--- src/rtl/status_pkg.sv ---
// ============================================================================
// Module : status_pkg
// Brief  : Flag bit indices and operation encodings for the status shift unit.
// Rev    : 1.0  initial release
// ============================================================================
`default_nettype none

package status_pkg;

  // Flag vectors are packed {Z,C,N,V}
  localparam int FLAG_Z = 3;
  localparam int FLAG_C = 2;
  localparam int FLAG_N = 1;
  localparam int FLAG_V = 0;

  typedef enum logic [1:0] {
    MU_LOAD_ALU = 2'd0,
    MU_LOAD_MA  = 2'd1,
    MU_SET      = 2'd2,
    MU_CLEAR    = 2'd3
  } mu_op_e;

  typedef enum logic [2:0] {
    MA_LOAD_ALU = 3'd0,
    MA_LOAD_MU  = 3'd1,
    MA_LOAD_D   = 3'd2,
    MA_SWAP     = 3'd3,
    MA_INV_C    = 3'd4,
    MA_CLEAR    = 3'd5,
    MA_HOLD6    = 3'd6,
    MA_HOLD7    = 3'd7
  } ma_op_e;

  typedef enum logic [1:0] {
    SH_FILL0   = 2'd0,
    SH_FILL1   = 2'd1,
    SH_ROTATE  = 2'd2,
    SH_CROSS   = 2'd3
  } shift_mode_e;

  typedef enum logic [2:0] {
    COND_Z  = 3'd0,
    COND_NZ = 3'd1,
    COND_C  = 3'd2,
    COND_NC = 3'd3,
    COND_N  = 3'd4,
    COND_V  = 3'd5,
    COND_LT = 3'd6,
    COND_LE = 3'd7
  } cond_sel_e;

endpackage

`default_nettype wire

--- src/rtl/shift_linkage.sv ---
// ============================================================================
// Module : shift_linkage
// Brief  : Combinational routing of slice RAM/Q shift linkage signals.
// Rev    : 1.0  initial release
// ============================================================================
`default_nettype none

module shift_linkage
  import status_pkg::*;
(
  input  logic       shift_en,
  input  logic       shift_dir,
  input  logic [1:0] shift_mode,
  input  logic       ram0_in,
  input  logic       ram3_in,
  input  logic       q0_in,
  input  logic       q3_in,
  input  logic       mu_n,
  output logic       ram0_out,
  output logic       ram3_out,
  output logic       q0_out,
  output logic       q3_out
);

  shift_mode_e mode_w;
  assign mode_w = shift_mode_e'(shift_mode);

  always_comb begin
    ram0_out = 1'b0;
    ram3_out = 1'b0;
    q0_out   = 1'b0;
    q3_out   = 1'b0;
    if (shift_en) begin
      if (!shift_dir) begin
        // Up shift: bits enter at the LSB end of RAM and Q
        unique case (mode_w)
          SH_FILL0:  begin ram0_out = 1'b0;    q0_out = 1'b0;    end
          SH_FILL1:  begin ram0_out = 1'b1;    q0_out = 1'b1;    end
          SH_ROTATE: begin ram0_out = ram3_in; q0_out = q3_in;   end
          SH_CROSS:  begin ram0_out = q3_in;   q0_out = ram3_in; end
          default:   ;
        endcase
      end else begin
        // Down shift: mode 1 replicates the micro sign for arithmetic shifts
        unique case (mode_w)
          SH_FILL0:  begin ram3_out = 1'b0;    q3_out = 1'b0;    end
          SH_FILL1:  begin ram3_out = mu_n;    q3_out = ram0_in; end
          SH_ROTATE: begin ram3_out = ram0_in; q3_out = q0_in;   end
          SH_CROSS:  begin ram3_out = q0_in;   q3_out = ram0_in; end
          default:   ;
        endcase
      end
    end
  end

endmodule

`default_nettype wire

--- src/rtl/status_shift_unit.sv ---
// ============================================================================
// Module : status_shift_unit
// Brief  : Micro/machine status registers, carry-in select, condition test
//          and shift linkage for an am2901-style slice.
// Rev    : 1.0  initial release
// ============================================================================
`default_nettype none

module status_shift_unit
  import status_pkg::*;
(
  input  logic       clk,
  input  logic       rst_n,
  input  logic       c4,
  input  logic       ovr,
  input  logic       f3,
  input  logic       f30,
  input  logic       ram0_in,
  input  logic       ram3_in,
  input  logic       q0_in,
  input  logic       q3_in,
  input  logic [3:0] d_in,
  input  logic       ce_mu,
  input  logic       ce_ma,
  input  logic [1:0] mu_op,
  input  logic [2:0] ma_op,
  input  logic [1:0] cin_sel,
  input  logic       shift_en,
  input  logic       shift_dir,
  input  logic [1:0] shift_mode,
  input  logic [3:0] cond_sel,
  output logic [3:0] mu_flags,
  output logic [3:0] ma_flags,
  output logic       ram0_out,
  output logic       ram3_out,
  output logic       q0_out,
  output logic       q3_out,
  output logic       c0_out,
  output logic       ct
);

  logic [3:0] mu_flags_q, mu_flags_d;
  logic [3:0] ma_flags_q, ma_flags_d;
  logic [3:0] alu_flags_w;
  logic [3:0] sel_flags_w;
  logic       swap_w;
  mu_op_e     mu_op_w;
  ma_op_e     ma_op_w;
  cond_sel_e  cond_w;

  assign mu_op_w     = mu_op_e'(mu_op);
  assign ma_op_w     = ma_op_e'(ma_op);
  assign cond_w      = cond_sel_e'(cond_sel[2:0]);
  assign alu_flags_w = {f30, c4, f3, ovr};
  assign swap_w      = ce_ma && (ma_op_w == MA_SWAP);

  always_comb begin
    mu_flags_d = mu_flags_q;
    if (ce_mu) begin
      unique case (mu_op_w)
        MU_LOAD_ALU: mu_flags_d = alu_flags_w;
        MU_LOAD_MA:  mu_flags_d = ma_flags_q;
        MU_SET:      mu_flags_d = 4'b1111;
        MU_CLEAR:    mu_flags_d = 4'b0000;
        default:     mu_flags_d = mu_flags_q;
      endcase
    end
    // A machine-register swap owns the micro register on that edge
    if (swap_w) mu_flags_d = ma_flags_q;
  end

  always_comb begin
    ma_flags_d = ma_flags_q;
    if (ce_ma) begin
      unique case (ma_op_w)
        MA_LOAD_ALU: ma_flags_d = alu_flags_w;
        MA_LOAD_MU:  ma_flags_d = mu_flags_q;
        MA_LOAD_D:   ma_flags_d = d_in;
        MA_SWAP:     ma_flags_d = mu_flags_q;
        MA_INV_C:    ma_flags_d = ma_flags_q ^ (4'b0001 << FLAG_C);
        MA_CLEAR:    ma_flags_d = 4'b0000;
        default:     ma_flags_d = ma_flags_q;
      endcase
    end
  end

  always_ff @(posedge clk or negedge rst_n) begin
    if (!rst_n) begin
      mu_flags_q <= 4'b0000;
      ma_flags_q <= 4'b0000;
    end else begin
      mu_flags_q <= mu_flags_d;
      ma_flags_q <= ma_flags_d;
    end
  end

  assign mu_flags = mu_flags_q;
  assign ma_flags = ma_flags_q;

  always_comb begin
    c0_out = 1'b0;
    unique case (cin_sel)
      2'd0:    c0_out = 1'b0;
      2'd1:    c0_out = 1'b1;
      2'd2:    c0_out = mu_flags_q[FLAG_C];
      2'd3:    c0_out = ma_flags_q[FLAG_C];
      default: c0_out = 1'b0;
    endcase
  end

  assign sel_flags_w = cond_sel[3] ? ma_flags_q : mu_flags_q;

  always_comb begin
    ct = 1'b0;
    unique case (cond_w)
      COND_Z:  ct = sel_flags_w[FLAG_Z];
      COND_NZ: ct = ~sel_flags_w[FLAG_Z];
      COND_C:  ct = sel_flags_w[FLAG_C];
      COND_NC: ct = ~sel_flags_w[FLAG_C];
      COND_N:  ct = sel_flags_w[FLAG_N];
      COND_V:  ct = sel_flags_w[FLAG_V];
      COND_LT: ct = sel_flags_w[FLAG_N] ^ sel_flags_w[FLAG_V];
      COND_LE: ct = sel_flags_w[FLAG_Z] | (sel_flags_w[FLAG_N] ^ sel_flags_w[FLAG_V]);
      default: ct = 1'b0;
    endcase
  end

  shift_linkage u_shift_linkage (
    .shift_en   (shift_en),
    .shift_dir  (shift_dir),
    .shift_mode (shift_mode),
    .ram0_in    (ram0_in),
    .ram3_in    (ram3_in),
    .q0_in      (q0_in),
    .q3_in      (q3_in),
    .mu_n       (mu_flags_q[FLAG_N]),
    .ram0_out   (ram0_out),
    .ram3_out   (ram3_out),
    .q0_out     (q0_out),
    .q3_out     (q3_out)
  );

endmodule

`default_nettype wire
--- config.mk ---
export PLATFORM = asap7
export DESIGN_NAME = status_shift_unit
export DESIGN_NICKNAME = d
export VERILOG_FILES = /design/src/rtl/status_pkg.sv /design/src/rtl/shift_linkage.sv /design/src/rtl/status_shift_unit.sv
export SDC_FILE = /design/constraint.sdc
export NUM_CORES = 1
export LEC_CHECK = 0
export BUFFER_PORTS_ARGS = -buffer_cell BUFx2_ASAP7_75t_R
export CAP_MARGIN = 40
export CORE_UTILIZATION = 30
export CORNER = BC
export DETAILED_ROUTE_END_ITERATION = 8
export PLACE_DENSITY_LB_ADDON = 0.12
export SYNTH_ARGS = -nofsm -noshare
export SYNTH_HDL_FRONTEND = slang
export SYNTH_SLANG_ARGS = --single-unit
export TNS_END_PERCENT = 5
--- constraint.sdc ---
# times in ps, capacitances in fF
create_clock -name clk -period 261 [get_ports clk]
set_input_delay 39.15 -clock clk [delete_from_list [all_inputs] [get_ports clk]]
set_output_delay 39.15 -clock clk [all_outputs]
set_load 5 [all_outputs]
Word level (Yosys, flattened, before mapping)
Cells that the tools add are included.
- flip-flop bits (word level): 8
- output and inout bits: 14
- equality and inequality tests: 21
- multiplexer cells: 19
- bitwise gates (word level): 6
- reduce and logical (&&, ||, !) cells: 13
- operators by type and width (kind ; count):
    one-hot mux 4 bit (5 select lines) ; 1
    equality test 3 bit, second input constant ; 6
    one-hot mux 1 bit (4 select lines) ; 4
    one-hot mux 4 bit (4 select lines) ; 1
    equality test 2 bit, second input constant ; 6
    equality test 3 x 2 -> 1 bit, second input constant ; 4
    2-to-1 mux 4 bit ; 3
    2-to-1 mux 1 bit ; 8
    one-hot mux 1 bit (8 select lines) ; 1
    equality test 2 x 1 -> 1 bit, second input constant ; 3
    equality test 3 x 1 -> 1 bit, second input constant ; 2
    logical NOT 2 bit ; 3
    logical NOT 3 bit ; 2
    nonzero test 5 bit ; 1
    NOT 1 bit ; 4
    nonzero test 4 bit ; 1
    OR reduction 2 bit ; 2
    one-hot mux 1 bit (3 select lines) ; 1
    AND reduction 3 bit ; 1
    AND reduction 2 bit ; 1
    nonzero test 2 bit ; 1
    logical AND 1 bit ; 1
    OR 1 bit ; 1
    bitwise XOR 1 bit ; 1

Longest topological paths before layout
Gate-level depths: netlist (run 1).
- word-level depth: 5
- mapped depth: 6
- depth with buffers taken out: 5

Cells and area by module
From an unflattened synthesis (run 1), not the netlist that was laid out.
- cells, all modules: 109
- area, all modules: 12.612 µm²
- by module, submodules not included (module ; times used ; cells an instance ; area each (µm²) ; seq. area each (µm²)):
    status_shift_unit ; 1 ; 92 ; 11.154 ; 3.033
    shift_linkage ; 1 ; 17 ; 1.458 ; 0.000

Least setup slack after synthesis (run 1)
OpenSTA, ideal clock, no wires.
- path kind: reg2out
- start point: register mu_flags_q[0], in the netlist mu_flags[0]
- end point: output port ct
- data arrival time: 163.1 ps
- required time: 221.8 ps
- slack: 58.8 ps
- stages on the path, launching flop included: 6
- path through: DFFASRHQNx1 > INVx2 > OA21x2 > AO32x1 > AO221x1 > OR4x1
- word-level cells in the longest chain between the ends: 4
- RTL lines (item ; line ; RTL):
    start: declaration ; status_shift_unit.sv:42 ; logic [3:0] mu_flags_q, mu_flags_d;
    start signal: assignment ; status_shift_unit.sv:92 ; mu_flags_q <= mu_flags_d;
    2-to-1 mux 4 bit * ; status_shift_unit.sv:111 ; assign sel_flags_w = cond_sel[3] ? ma_flags_q : mu_flags_q;
    bitwise XOR 1 bit ; status_shift_unit.sv:122, status_shift_unit.sv:123 ;
    OR 1 bit ; status_shift_unit.sv:123 ; COND_LE: ct = sel_flags_w[FLAG_Z] | (sel_flags_w[FLAG_N] ^ sel_flags_w[FLAG_V]);
    one-hot mux 1 bit (8 select lines) * ; status_shift_unit.sv:115 ; unique case (cond_w)
    end: declaration ; status_shift_unit.sv:39 ; output logic ct
Every way passes the cells marked *; elsewhere a longest branch is shown, timed or not.

Worst setup path in the final report (run 1)
- start point: register mu_flags_q[1], in the netlist mu_flags[1]
- end point: output port ct
Same word-level chain as after synthesis.

==> results of run 1 <==
[through the flow]
stage / hold slack (ps) / power [uW]
2_1_floorplan: 22.25 / 129.2
3_3_place_gp: 44.28 / 158.5
3_5_place_dp: 44.32 / 159.1
4_1_cts: 8.020 / 189.0
5_1_grt: 7.947 / 194.6
6_report: 7.693 / 187.6
[cell usage in the layout, fill, tap and decap left out, types with 2 or more instances in the layout]
master,count
OR3x1,5
OA222x2,4
INVx2,2
NAND2x1,11
AOI21x1,7
BUFx2,47
NOR2x1,9
OA211x2,6
DFFASRHQNx1,8
OAI21x1,3
TIEHIx1,8
AND3x1,8
INVx1,17
AO21x1,11
OA21x2,7
[worst max-delay path, cell delays in order, from the launching register on]
cell and delay [ps]:
DFFASRHQNx1 57, INVx3 7, OA21x2 18, AO32x1 21, AO221x1 21, OR4x1 26
BUFx2 20
[power breakdown]
part / total, uW / internal [uW] / switching, uW
sequential: 58.9 / 47.5 / 11.4
combinational: 98.6 / 45.8 / 52.8
clock: 30.1 / 15.4 / 14.8
[flip-flops by register name (all words and copies together) (netlist names)]
name,count
ma_flags,4
mu_flags,4
[worst paths after layout]
path / slack, ps / cells past startpoint / endpoint
max: 23 / 6 / ct
min: 8 / 1 / mu_flags[2]
max reg2reg: 135 / 4 / ma_flags[2]
min reg2reg: 45 / 1 / mu_flags[3]
max in group asynchronous: 242 / 1 / ma_flags[2]
min in group clk: 36 / 3 / ma_flags[3]
[routing by layer]
metal	vias to the layer above	GRT usage (%)	wire [um]
M1	488	-	-
M2	580	9.488	99
M3	68	9.945	126
M4	24	1.489	31
M5	0	3.562	27
M6	0	0	0
M7	-	0	0
[logic make-up (layout without fill, tap and decap cells)]
| kind of cell | Yosys count | in the layout | share of synthesized area, % |
|---|---|---|---|
| simple gates | 39 | 39 | 27.84 |
| flops | 8 | 8 | 23.83 |
| xor+xnor | 1 | 1 | 1.260 |
| compound gates | 40 | 40 | 35.40 |
| other cells | 1 | 8 | 0.3436 |
| buf+inv | 25 | 67 | 11.34 |
[layout make-up]
type	instances	share of cell area, %
Clock buffer	3	1.265
Sequential cell	8	17.54
Multi-Input combinational cell	80	47.47
Tap cell	46	7.757
Timing Repair Buffer	44	18.55
Inverter	20	5.396
Tie cell	8	2.024
==> flow_summary.yaml, run 1 <==
placed_design:
  gp_congestion: 0.5614
  hpwl_um: 257.4
  dp.cells: 206
  portBuffers: 44
  place_ws_ps: 49.58
  placedInstanceArea_um2: 17.07
floorplanning:
  die_x_um: 8.513
  start_util_pct: 31.63
  core_um2: 40.24
  io_pins: 45
  die-area_um2: 72.47
  placementRows: 23
  die_h_um: 8.513
routing:
  avgViaCountPerCell: 5.550
  routed_wl_um: 285
  via_count: 1160
  final_antenna_net_count: 0
  drtIter0Drc: 11
  firstDrtPassIters: 2
  drc_errors: 0
  routedWlPerCell_um: 1.364
timing:
  hold_viol_final: 0
  period_minus_slack_ps: 238.0
  rsz0062_at_grt: "false"
  tightest_slew_ps: 43.76
  setup_tns_ps: 0
  setup_slack_ps: 22.99
  clock_skew_ps: 1.153
  finalSetupViolCount: 0
  finalMaxSlewViolations: 0
  min_period_over_period_pct: 91.19
  maxSlewHeadroom_pct: 86.32
  timing.fmax_mhz: 4201
setup_path:
  r2r-start: "ma_flags[2]"
  critPathRequiredTime_ps: 222
  cp_data_arrival_time_ps: 199
  crit_type: "flip-flop to output pin"
  end_kind: "output pin"
  start_kind: "flip-flop"
  crit_path_max_fanout: 4
  startpoint: "mu_flags[1]"
finish:
  utilization_pct: 42.97
  fin_area_um2: 17.29
  seq_area_um2: 3.033
  fin_cells: 209
  nNetsFinal: 196
  diodes: 0
  drive_above_1_share_pct: 43.56
  area_delta_synth_final_pct: 35.86
  multi_input_area_um2: 8.209
  fillers: 237
synth:
  synth.ff_latch_count: 8
  synth_top_flop_cell: "DFFASRHQNx1"
  synth.avg_cell_area_um2: 0.1116
  synth_seq_area_share_pct: 23.83
  yosysTopAreaCell: "DFFASRHQNx1"
  synthArstFlopShare_pct: 100.0
  yosys.area.top_type_share_pct: 23.83
  ys_warn_count: 1
  synth_cell_types: 26
  synthTopCellsByArea: "DFFASRHQNx1 24%, AO21x1 7.6%, NAND2x1 7.6%"
  postSynthCellCount: 114
  synth_common_cells: "17 x INVx1, 11 x AO21x1, 11 x NAND2x1"
  yosysMostFrequentCell: "INVx1"
  synth_area_um2: 12.73
pwr:
  ir_drop_v: 0.002624
  cellPowerDensity_mw_per_mm2: 10850
  leakage_uw: 0.008606
clock_network:
  htreeDepth: 1
  cts_buffers: 3
  clk_pin_slew_worst_paths_ps: 11
  clockBufferDepth: 2
  clk_latency_ps: 27
  cts_tree: "done"
  cts_hold_buf: 0
  cts_resized: 0
  numClockSinks: 8
  post-cts-setup-buffers: 0
  clockRootBuffer: "BUFx2"
run_status:
  status: "completed"
global_routing:
  grt_usage_pct: 4.980
  overflow: 0
  grt_max_degree: 13
  grt_pass1_vias: 1195
  grt_pass1_wl_um: 451
run:
  max-cap-violations: 0
min_path:
  hold_path_class: "input port to async pin"
(Power assumes the default switching activity.)
==> inputs of run 2 (changes only) <==
--- a/config.mk
+++ b/config.mk
@@ -11,6 +11,7 @@
 export CORNER = BC
 export DETAILED_ROUTE_END_ITERATION = 8
 export PLACE_DENSITY_LB_ADDON = 0.12
+export RECOVER_POWER = 100
 export SYNTH_ARGS = -nofsm -noshare
 export SYNTH_HDL_FRONTEND = slang
 export SYNTH_SLANG_ARGS = --single-unit
==> run 2 against run 1 <==
Clock skew barely moved. Utilization barely moved. Hold slack barely moved. Sequential share of layout area barely moved. Global-route usage did not move.
==> flow_summary.yaml, run 2 (same netlist as run 1, synthesis figures left out) <==
timing:
  min_period_over_period_pct: 91.17
  timing.fmax_mhz: 4203
  hold_viol_final: 0
  rsz0062_at_grt: "false"
  period_minus_slack_ps: 237.9
  finalSetupViolCount: 0
  setup_slack_ps: 23.06
  finalMaxSlewViolations: 0
  clock_skew_ps: 1.162
  setup_tns_ps: 0
  maxSlewHeadroom_pct: 86.42
  tightest_slew_ps: 43.45
floorplanning:
  die_h_um: 8.513
  die-area_um2: 72.47
  die_x_um: 8.513
  placementRows: 23
  io_pins: 45
  core_um2: 40.24
  start_util_pct: 31.63
setup_path:
  cp_data_arrival_time_ps: 199
  start_kind: "flip-flop"
  crit_path_max_fanout: 4
  critPathRequiredTime_ps: 222
  crit_type: "flip-flop to output pin"
  end_kind: "output pin"
clock_network:
  post-cts-setup-buffers: 0
  cts_buffers: 3
  cts_hold_buf: 0
  clockRootBuffer: "BUFx2"
  clockBufferDepth: 2
  htreeDepth: 1
  cts_resized: 0
  clk_pin_slew_worst_paths_ps: 11
  numClockSinks: 8
  cts_tree: "done"
  clk_latency_ps: 27
finish:
  drive_above_1_share_pct: 42.94
  utilization_pct: 42.93
  area_delta_synth_final_pct: 35.74
  layout.cells.most_common: "BUFx2"
  diodes: 0
  fin_cells: 209
  nNetsFinal: 196
  fillers: 238
  final_cell_mix: "47 x BUFx2, 17 x INVx1, 11 x AO21x1, 11 x NAND2x1, 9 x NOR2x1"
global_routing:
  grt_usage_pct: 4.980
  grt_max_degree: 13
  grt_pass1_wl_um: 451
  grt_pass1_vias: 1195
  overflow: 0
pwr:
  leakage_uw: 0.008584
  ir_drop_v: 0.002627
  cellPowerDensity_mw_per_mm2: 10860
  total_power_uw: 187.6
placed_design:
  gp_congestion: 0.5614
  dp.cells: 206
  place_ws_ps: 49.58
  hpwl_um: 257.4
  portBuffers: 44
run_status:
  status: "completed"
run:
  max-cap-violations: 0
routing:
  avgViaCountPerCell: 5.502
  drc_errors: 0
  final_antenna_net_count: 0
  firstDrtPassIters: 3
  drtIter0Drc: 15
  via_count: 1150
  routed_wl_um: 284
  routedWlPerCell_um: 1.359
min_path:
  hold_path_class: "input port to async pin"
[run 2: layer usage]
metal  vias to the layer above  global-route usage (%)  wire length [um]
M1                         488                       -                 -
M5                           0                   3.562                26
M7                           -                       0                 0
M6                           0                       0                 0
M3                          61                   9.945               128
M2                         578                   9.488                99
M4                          23                   1.489                30
[run 2: report_power, final]
group	switching (uW)	internal, uW	total [uW]
clock network	14.8	15.4	30.2
logic	52.8	45.8	98.6
registers	11.4	47.5	58.8
total	79.0	109	188
[run 2: path summary, 6_finish.rpt]
kind | start | to | depth (start not counted) | slack, ps
worst min-delay path | rst_n | mu_flags[3] | 1 | 8
min in group clk | ce_mu | mu_flags[1] | 3 | 37
worst max-delay path | mu_flags[1] | ct | 6 | 23
worst min register to register | mu_flags[3] | mu_flags[3] | 1 | 45
max in group asynchronous | rst_n | ma_flags[3] | 1 | 242
worst max register to register | ma_flags[2] | ma_flags[2] | 4 | 135
[run 2: stage by stage]
| step | hold WS, ps | instance area, um2 |
|---|---|---|
| 6_report | 7.721 | 17.28 |
| 5_1_grt | 7.947 | 17.28 |
| 4_1_cts | 8.020 | 17.29 |
| 3_5_place_dp | 44.32 | 17.07 |
| 3_3_place_gp | 44.28 | 17.07 |
| 2_1_floorplan | 22.25 | 13.03 |
[run 2: cell type report]
type | instances | area, um2 | share of cell area (%)
Tie cell | 8 | 0.3499 | 2.025
Multi-Input combinational cell | 80 | 8.194 | 47.43
Inverter | 20 | 0.9331 | 5.401
Tap cell | 46 | 1.341 | 7.764
Timing Repair Buffer | 44 | 3.208 | 18.57
Clock buffer | 3 | 0.2187 | 1.266
Sequential cell | 8 | 3.033 | 17.55
[run 2: critical path, cell delays in order (launching register included)]
cell	delay [ps]
DFFASRHQNx1	57
INVx3	7
OA21x2	18
AO32x1	21
AO221x1	21
OR4x1	26
BUFx2	20
==> inputs of run 3 (changes only) <==
--- a/config.mk
+++ b/config.mk
@@ -7,7 +7,7 @@
 export LEC_CHECK = 0
 export BUFFER_PORTS_ARGS = -buffer_cell BUFx2_ASAP7_75t_R
 export CAP_MARGIN = 40
-export CORE_UTILIZATION = 30
+export CORE_UTILIZATION = 41
 export CORNER = BC
 export DETAILED_ROUTE_END_ITERATION = 8
 export PLACE_DENSITY_LB_ADDON = 0.12
==> constraint.sdc (replaced) <==
# times in ps, capacitances in fF
create_clock -name clk -period 210 [get_ports clk]
set_input_delay 31.5 -clock clk [delete_from_list [all_inputs] [get_ports clk]]
set_output_delay 31.5 -clock clk [all_outputs]
set_load 5 [all_outputs]
==> run 3 against run 2 <==
Combinational power rose by 43%. First-iteration DRC count shrank 53%. The flow now finishes with violations (negative setup slack). Highest routed layer unchanged. Clock power rose by 23%. Worst setup slack worse by 27 ps. Utilization grew 17 points. Routed wire length fell by 5.3%.
==> flow_summary.yaml, run 3 (same netlist as run 1, synthesis figures left out) <==
timing:
  hold_viol_final: 0
  finalMaxSlewViolations: 0
  setup_tns_ps: -4.135
  finalSetupViolCount: 1
  maxSlewHeadroom_pct: 86.94
  period_minus_slack_ps: 214.1
  clock_skew_ps: 1.163
  tightest_slew_ps: 41.79
  min_period_over_period_pct: 102.0
  setup_slack_ps: -4.135
  rsz0062_at_grt: "true"
  timing.fmax_mhz: 4670
global_routing:
  grt_usage_pct: 5.926
  overflow: 0
  grt_max_degree: 13
  grt_pass1_wl_um: 451
  grt_pass1_vias: 1209
floorplanning:
  io_pins: 45
  core_um2: 29.74
  placementRows: 20
  start_util_pct: 42.79
  die_h_um: 7.571
  die_x_um: 7.571
  die-area_um2: 57.32
routing:
  final_antenna_net_count: 0
  drc_errors: 0
  via_count: 1178
  avgViaCountPerCell: 5.557
  wl_m3_um: 132
  routedWlPerCell_um: 1.269
  routed_wl_um: 269
  top_layer: "M5"
  firstDrtPassIters: 2
  drtIter0Drc: 7
  dr_wl_m4_um: 24
  wl_m2_um: 91
placed_design:
  dp.cells: 205
  portBuffers: 44
  gp_congestion: 0.4878
  hpwl_um: 243.2
pwr:
  combPwrFrac_pct: 57.7
  seqPwrFrac_pct: 27.1
  p_switching_uw: 99.33
  ir_drop_v: 0.005702
  clkPwrFrac_pct: 15.2
  internal_power_uw: 144.6
  leakage_uw: 0.009100
  cellPowerDensity_mw_per_mm2: 13680
  switching_share_pct: 40.72
setup_path:
  critPathRequiredTime_ps: 179
  crit_path_max_fanout: 2
  crit_type: "flip-flop to output pin"
  end_kind: "output pin"
  cp_data_arrival_time_ps: 183
  start_kind: "flip-flop"
clock_network:
  clk_pin_slew_worst_paths_ps: 10
  clockBufferDepth: 2
  numClockSinks: 8
  clk_latency_ps: 27
  cts_buffers: 3
  clockRootBuffer: "BUFx2"
  htreeDepth: 1
  cts_tree: "done"
  cts_hold_buf: 0
finish:
  diodes: 0
  area_delta_synth_final_pct: 40.10
  fillers: 200
  drive_above_1_share_pct: 45.93
  layout.cells.most_common: "BUFx2"
  nNetsFinal: 205
  final_cell_mix: "51 x BUFx2, 17 x INVx1, 11 x AO21x1, 11 x NAND2x1, 9 x NOR2x1"
  utilization_pct: 59.95
  fin_cells: 212
run_status:
  status: "finished, violations left"
  violations: "negative setup slack"
run:
  max-cap-violations: 0
min_path:
  hold_path_class: "input port to async pin"
==> run 3: changes by cell type in the layout (fill, tap and decap cells not counted), sizes merged <==
| cell | previous run | this run |
|---|---|---|
| BUF | 47 | 56 |
==> run 3: critical path, stage by stage, from the launching register on <==
cell,delay [ps]
DFFASRHQNx1,47
INVx3,6
OA21x2,18
AO32x1,21
AO221x1,22
OR4x1,23
BUFx3,17
==> run 3: path summary, 6_finish.rpt <==
path | start | to | slack [ps] | cells after the start
min in group clk | ce_mu | mu_flags[1] | 29 | 3
hold / removal | rst_n | mu_flags[3] | 0.3 | 1
setup / recovery | mu_flags[1] | ct | -4 | 6
max in group asynchronous | rst_n | ma_flags[3] | 199 | 1
hold reg to reg | mu_flags[2] | mu_flags[2] | 45 | 1
setup reg to reg | mu_flags[1] | ma_flags[1] | 83 | 4
==> run 3: area by class of cell <==
cell class	count	area [um2]	area share, %
multi-input cells	80	8.194	45.95
repair buffers	53	3.937	22.08
flip-flops and latches	8	3.033	17.01
well taps	40	1.166	6.541
inverters	20	0.9331	5.233
tie cells	8	0.3499	1.962
clock buffers	3	0.2187	1.226
==> run 3: per-stage QoR <==
stage	hold WS, ps	worst slack, ps	instance area [um2]	power, uW
after floorplan	14.60	15.44	13.03	160.6
after global placement	36.68	15.31	17.34	203.7
after detailed placement	36.47	13.78	17.34	204.9
after CTS	0.6430	-4.700	17.74	245.3
after global routing	0.7864	-8.999	17.83	253.2
final	0.3221	-4.135	17.83	243.9
==> run 3: metal layers <==
layer	vias to the layer above	GRT usage [%]
M2	590	11.06
M6	0	0
M4	24	1.639
M5	0	3.566
M7	-	0
M3	58	12.65
M1	506	-
==> run 3: power groups by stage <==
stage,Sequential [uW],Clock [uW],Combinational [uW]
floorplan,71.2,0,89.4
global placement,68.2,0,136
detailed placement,68.4,0,136
CTS,66.9,37.7,141
global route,66.8,39.2,147
finish,66.2,37.0,141
==> run 3: what timing repair did <==
item,CTS,global route
endpoints found under the setup margin,1,1
pin swaps,2,0
setup buffers,2,2
resized for setup,1,0
